==> config.mk <==
export PLATFORM = ihp-sg13g2
export DESIGN_NAME = det_run_logger
export DESIGN_NICKNAME = d
export VERILOG_FILES = /design/src/rtl/det_run_logger_pkg.sv /design/src/rtl/sync_fifo.sv /design/src/rtl/det_run_logger.sv
export SDC_FILE = /design/constraint.sdc
export NUM_CORES = 1
export LEC_CHECK = 0
export ABC_AREA = 1
export BUFFER_PORTS_ARGS = -buffer_cell sg13g2_buf_4
export CAP_MARGIN = 20
export CORE_ASPECT_RATIO = 0.8
export CORE_MARGIN = 20
export CORE_UTILIZATION = 35
export CTS_CLUSTER_DIAMETER = 40
export CTS_CLUSTER_SIZE = 4
export DETAILED_ROUTE_END_ITERATION = 8
export PLACE_DENSITY_LB_ADDON = 0.1
export SLEW_MARGIN = 5
export SYNTH_ARGS = -nofsm -noshare
export SYNTH_HDL_FRONTEND = slang
export SYNTH_SLANG_ARGS = --single-unit
==> constraint.sdc <==
create_clock -name clk -period 2.71 [get_ports clk]
set_input_delay 0.1355 -clock clk [delete_from_list [all_inputs] [get_ports clk]]
set_output_delay 0.1355 -clock clk [all_outputs]
set_load 0.03 [all_outputs]
==> src/rtl/det_run_logger_pkg.sv <==
// Shared types and default sizing for the run-length logger.
package det_pkg;

  // Run measurement FSM states.
  typedef enum logic [1:0] {
    IDLE = 2'd0,
    RUN  = 2'd1,
    SKIP = 2'd2
  } run_state_t;

  localparam int DEF_LEN_W = 8;
  localparam int DEF_CNT_W = 16;
  localparam int DEF_DEPTH = 4;

endpackage

==> src/rtl/sync_fifo.sv <==
// Show-ahead synchronous FIFO with wrap-bit pointers. The head word is
// visible on dout whenever empty is low. A push is accepted while full
// only if a pop happens in the same cycle.
module sync_fifo #(
  parameter int WIDTH = 8,
  parameter int DEPTH = 4
) (
  input  logic             clk,
  input  logic             rst_n,
  input  logic             flush,
  input  logic             push,
  input  logic [WIDTH-1:0] din,
  input  logic             pop,
  output logic [WIDTH-1:0] dout,
  output logic             full,
  output logic             empty
);

  localparam int AW = (DEPTH > 1) ? $clog2(DEPTH) : 1;

  logic [WIDTH-1:0] mem_r [DEPTH];
  logic [AW:0]      wr_ptr_r;
  logic [AW:0]      rd_ptr_r;
  logic             do_push_s;
  logic             do_pop_s;

  // Status flags and accepted push/pop decode.
  always_comb begin
    empty     = (wr_ptr_r == rd_ptr_r);
    full      = (wr_ptr_r[AW] != rd_ptr_r[AW]) &&
                (wr_ptr_r[AW-1:0] == rd_ptr_r[AW-1:0]);
    do_pop_s  = pop && !empty;
    do_push_s = push && (!full || do_pop_s);
  end

  // Pointer update; flush empties the FIFO and wins over push/pop.
  always_ff @(posedge clk) begin
    if (!rst_n) begin
      wr_ptr_r <= {(AW+1){1'b0}};
      rd_ptr_r <= {(AW+1){1'b0}};
    end else if (flush) begin
      wr_ptr_r <= {(AW+1){1'b0}};
      rd_ptr_r <= {(AW+1){1'b0}};
    end else begin
      if (do_push_s) begin
        wr_ptr_r <= wr_ptr_r + {{AW{1'b0}}, 1'b1};
      end
      if (do_pop_s) begin
        rd_ptr_r <= rd_ptr_r + {{AW{1'b0}}, 1'b1};
      end
    end
  end

  // Storage write; contents need no reset because the pointers gate reads.
  always_ff @(posedge clk) begin
    if (do_push_s && !flush && rst_n) begin
      mem_r[wr_ptr_r[AW-1:0]] <= din;
    end
  end

  // Show-ahead head word, forced to zero while empty.
  always_comb begin
    if (empty) begin
      dout = {WIDTH{1'b0}};
    end else begin
      dout = mem_r[rd_ptr_r[AW-1:0]];
    end
  end

endmodule

==> src/rtl/det_run_logger.sv <==
// Measures each contiguous high run of the detector output and queues
// one saturated run-length record per completed run.
module det_run_logger
  import det_pkg::*;
#(
  parameter int LEN_W = DEF_LEN_W,
  parameter int CNT_W = DEF_CNT_W,
  parameter int DEPTH = DEF_DEPTH
) (
  input  logic             clk,
  input  logic             rst_n,
  input  logic             det,
  input  logic             clr,
  output logic             rec_valid,
  input  logic             rec_ready,
  output logic [LEN_W-1:0] rec_len,
  output logic [CNT_W-1:0] run_cnt,
  output logic             ovf,
  output logic             active
);

  localparam logic [LEN_W-1:0] LEN_MAX = {LEN_W{1'b1}};
  localparam logic [CNT_W-1:0] CNT_MAX = {CNT_W{1'b1}};

  run_state_t       state_r;
  run_state_t       next_state_s;
  logic [LEN_W-1:0] len_r;
  logic [CNT_W-1:0] run_cnt_r;
  logic             ovf_r;
  logic             complete_s;
  logic             active_s;
  logic             push_s;
  logic             pop_s;
  logic             drop_s;
  logic             fifo_full_s;
  logic             fifo_empty_s;

  // State register; clr discards any run still high by parking in SKIP.
  always_ff @(posedge clk) begin
    if (!rst_n) begin
      state_r <= IDLE;
    end else if (clr) begin
      state_r <= det ? SKIP : IDLE;
    end else begin
      state_r <= next_state_s;
    end
  end

  // Next-state decode from the sampled detector level.
  always_comb begin
    next_state_s = state_r;
    case (state_r)
      IDLE:    next_state_s = det ? RUN  : IDLE;
      RUN:     next_state_s = det ? RUN  : IDLE;
      SKIP:    next_state_s = det ? SKIP : IDLE;
      default: next_state_s = IDLE;
    endcase
  end

  // Output decode: completion event, FIFO push/pop and drop qualification.
  always_comb begin
    active_s   = (state_r == RUN);
    complete_s = (state_r == RUN) && !det;
    pop_s      = !fifo_empty_s && rec_ready && !clr;
    push_s     = complete_s && !clr;
    drop_s     = push_s && fifo_full_s && !pop_s;
  end

  // Run-length counter: starts at 1 on entry, saturates at LEN_MAX.
  always_ff @(posedge clk) begin
    if (!rst_n) begin
      len_r <= {LEN_W{1'b0}};
    end else if (clr) begin
      len_r <= {LEN_W{1'b0}};
    end else if (state_r == IDLE && det) begin
      len_r <= {{(LEN_W-1){1'b0}}, 1'b1};
    end else if (state_r == RUN && det && len_r != LEN_MAX) begin
      len_r <= len_r + {{(LEN_W-1){1'b0}}, 1'b1};
    end else begin
      len_r <= len_r;
    end
  end

  // Completed-run counter and sticky drop flag.
  always_ff @(posedge clk) begin
    if (!rst_n) begin
      run_cnt_r <= {CNT_W{1'b0}};
      ovf_r     <= 1'b0;
    end else if (clr) begin
      run_cnt_r <= {CNT_W{1'b0}};
      ovf_r     <= 1'b0;
    end else begin
      if (push_s && run_cnt_r != CNT_MAX) begin
        run_cnt_r <= run_cnt_r + {{(CNT_W-1){1'b0}}, 1'b1};
      end
      if (drop_s) begin
        ovf_r <= 1'b1;
      end
    end
  end

  sync_fifo #(
    .WIDTH (LEN_W),
    .DEPTH (DEPTH)
  ) u_fifo (
    .clk   (clk),
    .rst_n (rst_n),
    .flush (clr),
    .push  (push_s),
    .din   (len_r),
    .pop   (pop_s),
    .dout  (rec_len),
    .full  (fifo_full_s),
    .empty (fifo_empty_s)
  );

  assign rec_valid = !fifo_empty_s;
  assign run_cnt   = run_cnt_r;
  assign ovf       = ovf_r;
  assign active    = active_s;

endmodule

==> results of run 1 <==
critical path, delay by kind of cell (launching register included):
kind | cells | cell delay, ns
buffers and inverters | 3 | 0.47
AO/OA/AOI/OAI | 1 | 0.05
flip-flops | 1 | 0.22
AND/OR/NAND/NOR | 7 | 0.85
path summary, 6_finish.rpt:
check                          startpoint                           end  slack (ns)  depth (start not counted)
max                 state_r[1]$_SDFF_PN0_  u_fifo.mem_r[3][7]$_DFFE_PP_        0.97                         11
max reg2reg         state_r[1]$_SDFF_PN0_  u_fifo.mem_r[3][7]$_DFFE_PP_        0.97                         11
min                                   clr         state_r[1]$_SDFF_PN0_        0.04                          3
min reg2reg  u_fifo.mem_r[0][7]$_DFFE_PP_  u_fifo.mem_r[0][7]$_DFFE_PP_        0.28                          2
Yosys cell counts:
cell	instances
sg13g2_nand2_2	7
sg13g2_nor4_1	1
sg13g2_a22oi_1	8
sg13g2_inv_2	2
sg13g2_dfrbpq_1	67
sg13g2_nand2_1	68
sg13g2_nor3_2	4
sg13g2_xnor2_1	5
sg13g2_a21oi_1	26
sg13g2_buf_4	3
sg13g2_buf_1	8
sg13g2_nand3_1	21
sg13g2_buf_8	1
sg13g2_buf_2	3
sg13g2_nor2_1	32
sg13g2_inv_1	57
sg13g2_nand4_1	3
sg13g2_nor2b_1	7
sg13g2_o21ai_1	41
sg13g2_xor2_1	3
sg13g2_nor2b_2	1
sg13g2_nor3_1	24
sg13g2_tiehi	1
sg13g2_nor2_2	3
sg13g2_nand2b_1	9
sg13g2_nand3b_1	2
sg13g2_and2_1	1
cells by family after synthesis:
logic type | count (synthesis) | synth area share [%]
compound gates | 75 | 11.3
xor+xnor | 8 | 1.90
other cells | 1 | 0.119
flops | 67 | 53.6
buf+inv | 74 | 7.80
simple gates | 183 | 25.2
report_power, final:
group | switching [W] | internal (W)
sequential | 0.00000173 | 0.00133
combinational | 0.0000264 | 0.00000876
clock | 0.000364 | 0.000896
sequential cells by signal (all words and copies together) (netlist names), named ones only:
register         cells
run_cnt             16
ovf                  1
state_r              2
u_fifo.mem_r        32
u_fifo.rd_ptr_r      3
u_fifo.wr_ptr_r      3
len_r                8
final cells by class:
class / count / area share (%)
Clock inverter: 13 / 0.899
Sequential cell: 67 / 41.7
Inverter: 59 / 4.13
Timing Repair Buffer: 52 / 7.65
Multi-Input combinational cell: 266 / 29.9
Tie cell: 67 / 6.18
Clock buffer: 17 / 9.52
per-stage QoR:
step	setup slack (ns)	hold WS (ns)	cell area [um2]
3_3_place_gp	1.03	0.278	7050
2_1_floorplan	1.36	0.233	6600
6_report	0.968	0.0411	7870
3_5_place_dp	0.994	0.280	7050
4_1_cts	0.971	0.0298	7870
5_1_grt	0.804	0.0410	7870
metal layers:
| layer | GRT usage [%] | part of all wire (%) |
|---|---|---|
| Metal5 | 0 | 0 |
| Metal4 | 0 | 0.94 |
| Metal3 | 9.86 | 51 |
| Metal2 | 12.1 | 48 |
==> qor.log, run 1 <==
INFO  sta            number_of_pins_with_negative_max_slew_slack_in_the_final_report=0
INFO  drt            ant_nets=0
INFO  power          vdd.ir_drop.worst=7770uV
INFO  setup_path     worst_path_max_delay_cell=sg13g2_nand3_1
INFO  setup_path     worstPathArrival=1.89ns
INFO  drt            drt_wl_total=10900um
INFO  sta            worst_clock_skew=0.00621ns
INFO  layout         final_nets=535
INFO  synthesis      cell_area_after_synthesis=0.00612mm2
INFO  worst_hold_path hold_class=in -> reg
INFO  floorplanning  io-pin-count=32
INFO  layout         layout.cells.most_common=sg13g2_inv_1
INFO  setup_path     critical_path.max_fanout=7
INFO  layout         filler_cell_count=1025
INFO  clock_network  clk_latency=0.29ns
INFO  sta            worstMarginPinSlew=0.346ns
INFO  synthesis      synth_top_area_cell=sg13g2_dfrbpq_1
INFO  floorplanning  chipWidth=188um
INFO  sta            final_hold_viols=0
INFO  layout         highest_count_cells_in_the_layout_ignoring_fill_and_taps=sg13g2_inv_1 (70), sg13g2_nand2_1 (68), sg13g2_dfrbpq_1 (67), sg13g2_tiehi (67), sg13g2_o21ai_1 (41)
INFO  power          cellPowerDensity=333mW/mm2
INFO  clock_network  post-cts-setup-buffer-count=0
INFO  status         outcome=finished with violations
INFO  clock_network  cts-hold-fix-buffers=0
INFO  power          post-layout-total-power=0.00262W
INFO  sta            unrepaired_setup_endpoints_after_global_routing=false
INFO  clock_network  cts.path.max_buffers=2
INFO  synthesis      syn_avg_cell_area=15.0um2
INFO  sta            setup_total_negative_slack=0ns
INFO  setup_path     timing.critical_path.from_type=register
INFO  synthesis      ys_warn_count=1
INFO  drt            route.metal3.wl=5560um
INFO  layout         fin_cells=541
INFO  status         failed_checks=max-fanout violations
INFO  clock_network  htree_num_levels=4
INFO  synthesis      synthTopCellsByArea=sg13g2_dfrbpq_1 (54%), sg13g2_nand2_1 (8.1%), sg13g2_o21ai_1 (6.1%), sg13g2_inv_1 (5.1%), sg13g2_a21oi_1 (3.9%)
INFO  clock_network  cts-buffers-inserted=17
INFO  drt            drt_via_density=5.15
INFO  global_route   gr-total-overflow=0
INFO  sta            clock_period_minus_worst_slack=1.74ns
INFO  drt            avgRoutedWirePerCell=20.2um
INFO  floorplanning  floorplan.initialDensity=36.6%
INFO  drt            via_count=2788
INFO  synthesis      ys_types=27
INFO  layout         drive_above_1_share=12.0%
INFO  global_route   grtUsageTotal=5.42%
INFO  clock_network  postCtsResizedCells=0
INFO  setup_path     critical_path.most_common_cell=sg13g2_nand2_2
INFO  setup_path     crit_path_cell_trace=nor2_2 -> nand3_1 -> inv_2 -> nand2_2 -> nor2b_2 -> nand2_2 -> nor2_2 -> buf_1 -> buf_1 -> nand2_2 -> o21ai_1
INFO  clock_network  tritoncts=done
INFO  place          detailedPlacementHpwl=8600um
INFO  global_route   grt_max_degree=17
INFO  setup_path     worst_ep_required_time=2.86ns
INFO  floorplanning  core.rowCount=30
INFO  sta            maxSlewHeadroom=86.2%
INFO  drt            first_iter_violations=133
INFO  floorplanning  fp.coreArea=0.0167mm2
INFO  floorplanning  tapcell.inserted=0
INFO  synthesis      postSynthRegisterBits=67
INFO  drt            drt_first_pass_iters=4
INFO  synthesis      synthesized_instance_count=408
INFO  layout         area_growth=28.6%
INFO  floorplanning  die_area=0.0297mm2
INFO  global_route   first_global_vias=2966
INFO  layout         multi_input_area=0.00236mm2
INFO  place          final_weighted_congestion_in_routability_driven_placement=0.491
INFO  power          cellLeakagePower=589nW
INFO  sta            fanout_violations=1
INFO  clock_network  numClockSinks=67
INFO  clock_network  clock_pin_slew_worst_setup_and_hold_paths=0.03ns
INFO  global_route   grt_first_pass_wirelength=17900um
INFO  place          placedCellCount=511
INFO  sta            portion_of_the_clock_cycle_consumed_by_the_worst_path_in_the_final_layout=64.3%
INFO  layout         layout.area.seq=0.00328mm2
INFO  drt            wl_metal2=5240um
INFO  floorplanning  floorplan.die.height=158um
INFO  global_route   antenna_found_initial=0
INFO  synthesis      synth_top_cell_area_share=53.6%
INFO  synthesis      synth_seq_area_share=53.6%
INFO  sta            fmax=574MHz
INFO  place          port_buffers=31
INFO  drt            drc=0
INFO  clock_network  clock-root-buffer=sg13g2_buf_8
INFO  sta            setup_viol_count_final=0
INFO  setup_path     critical_path.endpoint_type=register
INFO  layout         postLayoutCoreUtil=47.1%
INFO  setup_path     critPathKind=reg -> reg
INFO  drt            metal4_wirelength=103um
INFO  layout         antenna_cells=0
INFO  setup_path     slowest_delay=0.30ns
INFO  run            max_cap_violations=0
Note: power is estimated with default switching activity, not from simulation.
==> inputs of run 2 (changes only) <==
==> constraint.sdc (replaced) <==
create_clock -name clk -period 1.4 [get_ports clk]
set_input_delay 0.07 -clock clk [delete_from_list [all_inputs] [get_ports clk]]
set_output_delay 0.07 -clock clk [all_outputs]
set_load 0.03 [all_outputs]
==> run 2 against run 1 <==
The run still ends with max-fanout violations unresolved. Total power increased by 94%. Final area grew 8.0%. Cell count grew 9.1%. Worst hold slack better by 0.040 ns. Clock skew decreased by 0.0015 ns. Via count rose by 5.5%. Non-clock buffer count is 49 higher. Critical path type unchanged. Critical endpoint is now run_cnt[0]$_SDFFE_PP0P_. Highest routed layer unchanged.
==> qor.log, run 2 (synthesized netlist as in run 1, its figures left out) <==
INFO  sta            worstMarginPinSlew=0.235ns [-0.111 ns]
INFO  place          placed_cell_area=0.00733mm2 [+3.9%]
INFO  sta            fanout_violations=1 [unchanged]
INFO  layout         layout.area.seq=0.00330mm2 [+0.44%]
INFO  floorplanning  floorplan.die.height=158um [unchanged]
INFO  global_route   grtUsageTotal=5.53% [+0.11 points]
INFO  sta            worst_clock_skew=0.00475ns [-0.00146 ns]
INFO  global_route   first_global_vias=3099 [+4.5%]
INFO  floorplanning  floorplan.initialDensity=36.6% [unchanged]
INFO  floorplanning  fp.coreArea=0.0167mm2 [unchanged]
INFO  floorplanning  die_area=0.0297mm2 [unchanged]
INFO  run            max_cap_violations=0 [unchanged]
INFO  setup_path     r2r_startpoint=run_cnt[0]$_SDFFE_PP0P_
INFO  layout         highest_count_cells_in_the_layout_ignoring_fill_and_taps=sg13g2_inv_1 (68), sg13g2_tiehi (67), sg13g2_nand2_1 (59), sg13g2_dfrbpq_1 (59), sg13g2_buf_1 (49)
INFO  drt            via_count=2940 [+5.5%]
INFO  power          cellLeakagePower=563nW [-4.4%]
INFO  clock_network  clk_latency=0.29ns [about the same]
INFO  sta            unrepaired_setup_endpoints_after_global_routing=true
INFO  layout         drive_above_1_share=19.2% [+7.1 points]
INFO  setup_path     worst_path_max_delay_cell=sg13g2_dfrbpq_2
INFO  power          vdd.ir_drop.worst=30300uV [+290%]
INFO  sta            number_of_pins_with_negative_max_slew_slack_in_the_final_report=0 [unchanged]
INFO  floorplanning  tapcell.inserted=0 [unchanged]
INFO  layout         layout.cells.most_common=sg13g2_inv_1
INFO  clock_network  cts.path.max_buffers=2 [unchanged]
INFO  layout         multi_input_area=0.00245mm2 [+4.0%]
INFO  global_route   gr-total-overflow=0 [unchanged]
INFO  layout         stdcell_area=0.00850mm2 [+8.0%]
INFO  drt            drt_wl_total=11500um [+5.5%]
INFO  floorplanning  chipWidth=188um [unchanged]
INFO  setup_path     slowest_delay=0.20ns [-0.10 ns]
INFO  sta            setup_total_negative_slack=0ns [unchanged]
INFO  floorplanning  io-pin-count=32 [unchanged]
INFO  sta            timing.hold.ws=0.0808ns [+0.0397 ns]
INFO  setup_path     cp_num_cells=9 [-2]
INFO  power          post-layout-total-power=0.00510W [+94%]
INFO  status         outcome=finished with violations
INFO  setup_path     worst_ep_required_time=1.57ns [-1.29 ns]
INFO  place          preCtsSetupSlack=0.00800ns [-0.986 ns]
INFO  setup_path     crit_path_cell_trace=nand3_1 -> nor3_2 -> nand4_1 -> nor3_2 -> nand4_1 -> buf_2 -> nand3_1 -> nand2_1 -> nor2_2
INFO  place          detailedPlacementHpwl=8730um [+1.5%]
INFO  global_route   antenna_found_initial=0 [unchanged]
INFO  sta            portion_of_the_clock_cycle_consumed_by_the_worst_path_in_the_final_layout=96.8% [+32 points]
INFO  setup_path     r2r.worst_path.cells=9 [-2]
INFO  sta            setup_viol_count_final=0 [unchanged]
INFO  worst_hold_path hold_class=in -> reg
INFO  worst_hold_path timing.hold.worst_endpoint=u_fifo.mem_r[1][0]$_DFFE_PP_
INFO  clock_network  tritoncts=done
INFO  sta            maxSlewHeadroom=90.6% [+4.4 points]
INFO  layout         antenna_cells=0 [unchanged]
INFO  drt            first_iter_violations=111 [-17%]
INFO  worst_hold_path hp-start=rst_n
INFO  setup_path     cp_top_delay_family=simple AND/OR/NAND/NOR gates
INFO  setup_path     critical_path.endpoint_type=register
INFO  place          final_weighted_congestion_in_routability_driven_placement=0.497 [+1.1%]
INFO  setup_path     worstPathArrival=1.53ns [-0.36 ns]
INFO  drt            avgRoutedWirePerCell=19.5um [-3.3%]
INFO  setup_path     critPathKind=reg -> reg
INFO  drt            drt_via_density=4.98 [-3.3%]
INFO  place          port_buffers=31 [unchanged]
INFO  clock_network  clock-root-buffer=sg13g2_buf_8
INFO  setup_path     critical_path.max_fanout=7 [unchanged]
INFO  drt            drt_first_pass_iters=4 [unchanged]
INFO  sta            final_hold_viols=0 [unchanged]
INFO  status         failed_checks=max-fanout violations
INFO  sta            fmax=738MHz [+29%]
INFO  layout         area_growth=38.8%
INFO  setup_path     worstReg2RegEnd=run_cnt[0]$_SDFFE_PP0P_
INFO  drt            ant_nets=0 [unchanged]
INFO  layout         filler_cell_count=976 [-4.8%]
INFO  clock_network  numClockSinks=67 [unchanged]
INFO  global_route   grt_max_degree=17 [unchanged]
INFO  clock_network  cts-buffers-inserted=17 [unchanged]
INFO  floorplanning  core.rowCount=30 [unchanged]
INFO  setup_path     timing.critical_path.from_type=register
INFO  layout         final_nets=584 [+9.2%]
INFO  setup_path     critical_path_buf_inv_count=1 [-2]
INFO  drt            drc=0 [unchanged]
INFO  power          cellPowerDensity=600mW/mm2 [+80%]
INFO  setup_path     reg2reg_slack=0.05ns [-0.92 ns]
INFO  worst_hold_path min_delay_path_depth=4 [+1]
INFO  clock_network  htree_num_levels=4 [unchanged]
INFO  layout         largest_register_ff_count=32 [unchanged]
INFO  clock_network  clock_pin_slew_worst_setup_and_hold_paths=0.03ns [about the same]
INFO  sta            worst_slack=0.0453ns [-0.923 ns]
INFO  sta            clock_period_minus_worst_slack=1.35ns [-0.387 ns]
INFO  global_route   grt_first_pass_wirelength=18400um [+2.9%]
run 2: cell types whose count changed in the layout (fill, tap and decap cells not counted), sizes merged:
cell / delta
buf: +46
dlygate4sd3: +3
run 2: tightest hold or removal path: stages:
cell	delay, ns
sg13g2_buf_4	0.06
sg13g2_nand3_1	0.06
sg13g2_buf_8	0.09
sg13g2_o21ai_1	0.05
run 2: timing repair:
| action | CTS | global route |
|---|---|---|
| setup buffers | 2 | 20 |
| hold endpoints to repair | 3 | 0 |
| pin swaps | 1 | 17 |
| resized for setup | 1 | 38 |
| endpoints found under the setup margin | 3 | 42 |
| hold buffers | 3 | 0 |
run 2: routing by layer:
metal	part of all wire, %	global-route usage (%)	routed length [um]	vias up
Metal2	50	12.5	5730	1264
Metal4	0.73	0	84	0
Metal5	0	0	0	-
Metal3	49	9.94	5680	18
Metal1	-	-	-	1658
run 2: worst max-delay path by stage:
stage | endpoint | slack, ns | startpoint
floorplan | run_cnt[11]$_SDFFE_PP0P_ | 0.05 | run_cnt[0]$_SDFFE_PP0P_
global placement | run_cnt[12]$_SDFFE_PP0P_ | 0.07 | run_cnt[0]$_SDFFE_PP0P_
detailed placement | run_cnt[12]$_SDFFE_PP0P_ | 0.008 | run_cnt[1]$_SDFFE_PP0P_
CTS | run_cnt[13]$_SDFFE_PP0P_ | 0.001 | run_cnt[1]$_SDFFE_PP0P_
global route | run_cnt[11]$_SDFFE_PP0P_ | -0.08 | run_cnt[0]$_SDFFE_PP0P_
finish | run_cnt[0]$_SDFFE_PP0P_ | 0.05 | run_cnt[0]$_SDFFE_PP0P_
run 2: area by class of cell:
type | count | area share (%)
clock buffers | 17 | 8.82
repair buffers | 101 | 13.1
tie cells | 67 | 5.72
flip-flops and latches | 67 | 38.8
multi-input cells | 266 | 28.8
inverters | 59 | 3.87
clock inverters | 13 | 0.833
run 2: metrics by stage:
| step | util, % | cells |
|---|---|---|
| floorplan | - | 474 |
| global placement | 43.8 | 535 |
| detailed placement | 43.8 | 535 |
| CTS | 49.1 | 570 |
| global route | 50.8 | 590 |
| finish | 50.8 | 590 |
run 2: power by group:
group | internal (W) | switching, W
logic | 0.0000241 | 0.0000540
registers | 0.00257 | 0.00000284
clock network | 0.00173 | 0.000718
total | 0.00433 | 0.000775
==> inputs of run 3 (changes only) <==
--- a/config.mk
+++ b/config.mk
@@ -7,7 +7,7 @@
 export LEC_CHECK = 0
 export ABC_AREA = 1
 export BUFFER_PORTS_ARGS = -buffer_cell sg13g2_buf_4
-export CAP_MARGIN = 20
+export CAP_MARGIN = 0
 export CORE_ASPECT_RATIO = 0.8
 export CORE_MARGIN = 20
 export CORE_UTILIZATION = 35
==> constraint.sdc (replaced) <==
create_clock -name clk -period 1.4 [get_ports clk]
set_input_delay 0.28 -clock clk [delete_from_list [all_inputs] [get_ports clk]]
set_output_delay 0.28 -clock clk [all_outputs]
set_load 0.03 [all_outputs]
==> run 3 against run 2 <==
The run still ends with max-fanout violations unresolved. Sequential power barely moved. Clock skew up 0.0034 ns. Global-route usage barely moved. Non-clock buffer count decreased by 7. Total power fell by 0.17%. First-iteration DRC count increased by 3.6%. Critical path type unchanged. Routed wire length rose by 3.2%. Fmax down 1.2%. Worst hold slack improved by 0.085 ns. Worst setup slack lost 0.016 ns. Cell count fell by 1.2%.
==> qor.log, run 3 (synthesized netlist as in run 1, its figures left out) <==
INFO  sta            fanout_violations=1 [unchanged]
INFO  sta            number_of_pins_with_negative_max_slew_slack_in_the_final_report=0 [unchanged]
INFO  power          cellPowerDensity=583mW/mm2 [-3.0%]
INFO  layout         filler_cell_count=990 [+1.4%]
INFO  setup_path     worst_ep_required_time=1.56ns [about the same]
INFO  layout         stdcell_area=0.00874mm2 [+2.9%]
INFO  clock_network  cts-buffers-inserted=17 [unchanged]
INFO  status         outcome=finished with violations
INFO  worst_hold_path hold_class=in -> reg
INFO  power          cellLeakagePower=547nW [-2.7%]
INFO  setup_path     reg2reg_slack=0.03ns [-0.02 ns]
INFO  worst_hold_path hp-start=clr
INFO  clock_network  cts-hold-fix-buffers=0 [-3]
INFO  sta            final_hold_viols=0 [unchanged]
INFO  layout         antenna_cells=0 [unchanged]
INFO  drt            first_iter_violations=115 [+3.6%]
INFO  sta            worstMarginPinSlew=0.212ns [-0.0235 ns]
INFO  setup_path     critical_path.endpoint_type=register
INFO  layout         drive_above_1_share=24.0% [+4.9 points]
INFO  place          detailedPlacementHpwl=8960um [+2.7%]
INFO  clock_network  htree_num_levels=4 [unchanged]
INFO  drt            drt_via_density=4.96 [-0.52%]
INFO  floorplanning  tapcell.inserted=0 [unchanged]
INFO  drt            drc=0 [unchanged]
INFO  setup_path     critical_path.max_fanout=4 [-3]
INFO  power          vdd.ir_drop.worst=6820uV [-77%]
INFO  sta            fmax=729MHz [-1.2%]
INFO  global_route   first_global_vias=3038 [-2.0%]
INFO  drt            drt_first_pass_iters=4 [unchanged]
INFO  sta            worst_clock_skew=0.00817ns [+0.00342 ns]
INFO  drt            via_count=2890 [-1.7%]
INFO  drt            ant_nets=0 [unchanged]
INFO  clock_network  cts.path.max_buffers=2 [unchanged]
INFO  floorplanning  core.rowCount=30 [unchanged]
INFO  sta            portion_of_the_clock_cycle_consumed_by_the_worst_path_in_the_final_layout=97.9% [+1.2 points]
INFO  sta            setup_viol_count_final=0 [unchanged]
INFO  drt            avgRoutedWirePerCell=20.4um [+4.4%]
INFO  setup_path     slowest_delay=0.21ns [about the same]
INFO  place          placedCellCount=536 [+0.19%]
INFO  run            max_cap_violations=0 [unchanged]
INFO  floorplanning  io-pin-count=32 [unchanged]
INFO  setup_path     cp_top_delay_family=simple AND/OR/NAND/NOR gates
INFO  global_route   grt_max_degree=17 [unchanged]
INFO  floorplanning  chipWidth=188um [unchanged]
INFO  setup_path     critical_path_buf_inv_count=4 [+3]
INFO  layout         largest_register_ff_count=32 [unchanged]
INFO  floorplanning  fp.coreArea=0.0167mm2 [unchanged]
INFO  worst_hold_path timing.hold.worst_endpoint=state_r[1]$_SDFF_PN0_
INFO  sta            maxSlewHeadroom=91.6% [+0.94 points]
INFO  layout         layout.cells.most_common=sg13g2_inv_1
INFO  place          final_weighted_congestion_in_routability_driven_placement=0.492 [-0.89%]
INFO  power          post-layout-total-power=0.00509W [-0.17%]
INFO  setup_path     r2r_startpoint=run_cnt[2]$_SDFFE_PP0P_
INFO  clock_network  numClockSinks=67 [unchanged]
INFO  floorplanning  floorplan.initialDensity=36.6% [unchanged]
INFO  setup_path     crit_path_cell_trace=inv_1 -> nor3_2 -> nand4_1 -> buf_1 -> nor3_2 -> nand3_1 -> buf_1 -> inv_1 -> a21oi_1 -> nor3_2
INFO  place          port_buffers=31 [unchanged]
INFO  setup_path     r2r.worst_path.cells=10 [+1]
INFO  sta            unrepaired_setup_endpoints_after_global_routing=true
INFO  clock_network  clk_latency=0.30ns [about the same]
INFO  global_route   antenna_found_initial=0 [unchanged]
INFO  setup_path     worstReg2RegEnd=run_cnt[14]$_SDFFE_PP0P_
INFO  setup_path     critical_path.most_common_cell=sg13g2_nor3_2
INFO  global_route   grt_first_pass_wirelength=18400um [-0.27%]
INFO  worst_hold_path min_delay_path_depth=3 [-1]
INFO  setup_path     timing.critical_path.from_type=register
INFO  layout         fin_cells=583 [-1.2%]
INFO  setup_path     worstPathArrival=1.53ns [about the same]
INFO  layout         final_nets=577 [-1.2%]
INFO  setup_path     critPathKind=reg -> reg
INFO  drt            drt_wl_total=11900um [+3.2%]
INFO  layout         area_growth=42.8%
INFO  sta            clock_period_minus_worst_slack=1.37ns [+0.0162 ns]
INFO  status         failed_checks=max-fanout violations
INFO  layout         highest_count_cells_in_the_layout_ignoring_fill_and_taps=sg13g2_inv_1 (68), sg13g2_tiehi (67), sg13g2_dfrbpq_1 (61)
INFO  global_route   gr-total-overflow=0 [unchanged]
INFO  global_route   grtUsageTotal=5.55% [+0.023 points]
INFO  setup_path     cp_num_cells=10 [+1]
INFO  floorplanning  floorplan.die.height=158um [unchanged]
INFO  clock_network  clock-root-buffer=sg13g2_buf_8
INFO  floorplanning  die_area=0.0297mm2 [unchanged]
INFO  setup_path     worst_path_max_delay_cell=sg13g2_nand4_1
INFO  clock_network  tritoncts=done
INFO  place          placed_cell_area=0.00729mm2 [-0.47%]
INFO  clock_network  clock_pin_slew_worst_setup_and_hold_paths=0.03ns [about the same]
run 3: cell types whose count changed in the layout (fill, tap and decap cells not counted), moves of 3 or more:
cell	delta
sg13g2_buf_1	-10
sg13g2_nor2_1	-7
sg13g2_buf_8	+12
sg13g2_dlygate4sd3_1	-3
sg13g2_nor2_2	+7
sg13g2_a21oi_1	-4
sg13g2_a21oi_2	+4
sg13g2_buf_4	-4
sg13g2_nand2_2	+10
sg13g2_buf_2	-3
sg13g2_nand2_1	-10
run 3: layout make-up:
type                       instances  area, um2  share of cell area, %
tie                               67        486                   5.56
clock buffer                      17        749                   8.57
sequential                        67       3290                   37.7
clock inverter                    13       70.8                  0.809
multi-input combinational        266       2550                   29.1
timing repair buffer              94       1240                   14.2
inverter                          59        359                   4.11
run 3: worst min-delay path, delay by kind of cell:
kind | cells | cell delay (ns)
compound gates | 1 | 0.04
buf+inv | 1 | 0.06
simple gates | 1 | 0.04
run 3: stage by stage:
step / hold WS [ns] / utilization (%) / worst slack, ns / setup TNS (ns)
2_1_floorplan: 0.266 / - / 0.0547 / 0
3_3_place_gp: 0.277 / 43.6 / 0.0112 / 0
3_5_place_dp: 0.279 / 43.6 / -0.00307 / -0.00307
4_1_cts: 0.157 / 48.7 / 0.00126 / 0
5_1_grt: 0.180 / 52.3 / -0.103 / -2.42
6_report: 0.166 / 52.3 / 0.0292 / 0
run 3: worst max-delay path by stage:
| stage | to | slack (ns) | startpoint |
|---|---|---|---|
| after global placement | len_r[5]$_SDFFE_PP0P_ | 0.01 | det |
| final | run_cnt[14]$_SDFFE_PP0P_ | 0.03 | run_cnt[2]$_SDFFE_PP0P_ |
| after detailed placement | len_r[5]$_SDFFE_PP0P_ | -0.003 | det |
| after CTS | rec_len[2] | 0.001 | u_fifo.rd_ptr_r[0]$_SDFFE_PP0P_ |
| after global routing | u_fifo.mem_r[1][0]$_DFFE_PP_ | -0.10 | u_fifo.rd_ptr_r[0]$_SDFFE_PP0P_ |
| after floorplan | run_cnt[11]$_SDFFE_PP0P_ | 0.05 | run_cnt[0]$_SDFFE_PP0P_ |
run 3: metal layers:
metal | up-vias | track usage, % | wire length, um | part of all wire, %
Metal1 | 1644 | - | - | -
Metal2 | 1229 | 12.5 | 6220 | 52
Metal3 | 17 | 10.0 | 5620 | 47
Metal4 | 0 | 0 | 28 | 0.24
Metal5 | - | 0 | 0 | 0
run 3: repair_timing:
item / in CTS / in global routing
pin swaps: 2 / 20
gates resized for setup: 8 / 82
setup buffers: 0 / 17
endpoints found under the setup margin: 9 / 57
run 3: power breakdown:
group           total, W  switching [W]  internal [W]
logic          0.0000768      0.0000548     0.0000219
registers        0.00257     0.00000343       0.00257
clock network    0.00245       0.000710       0.00173
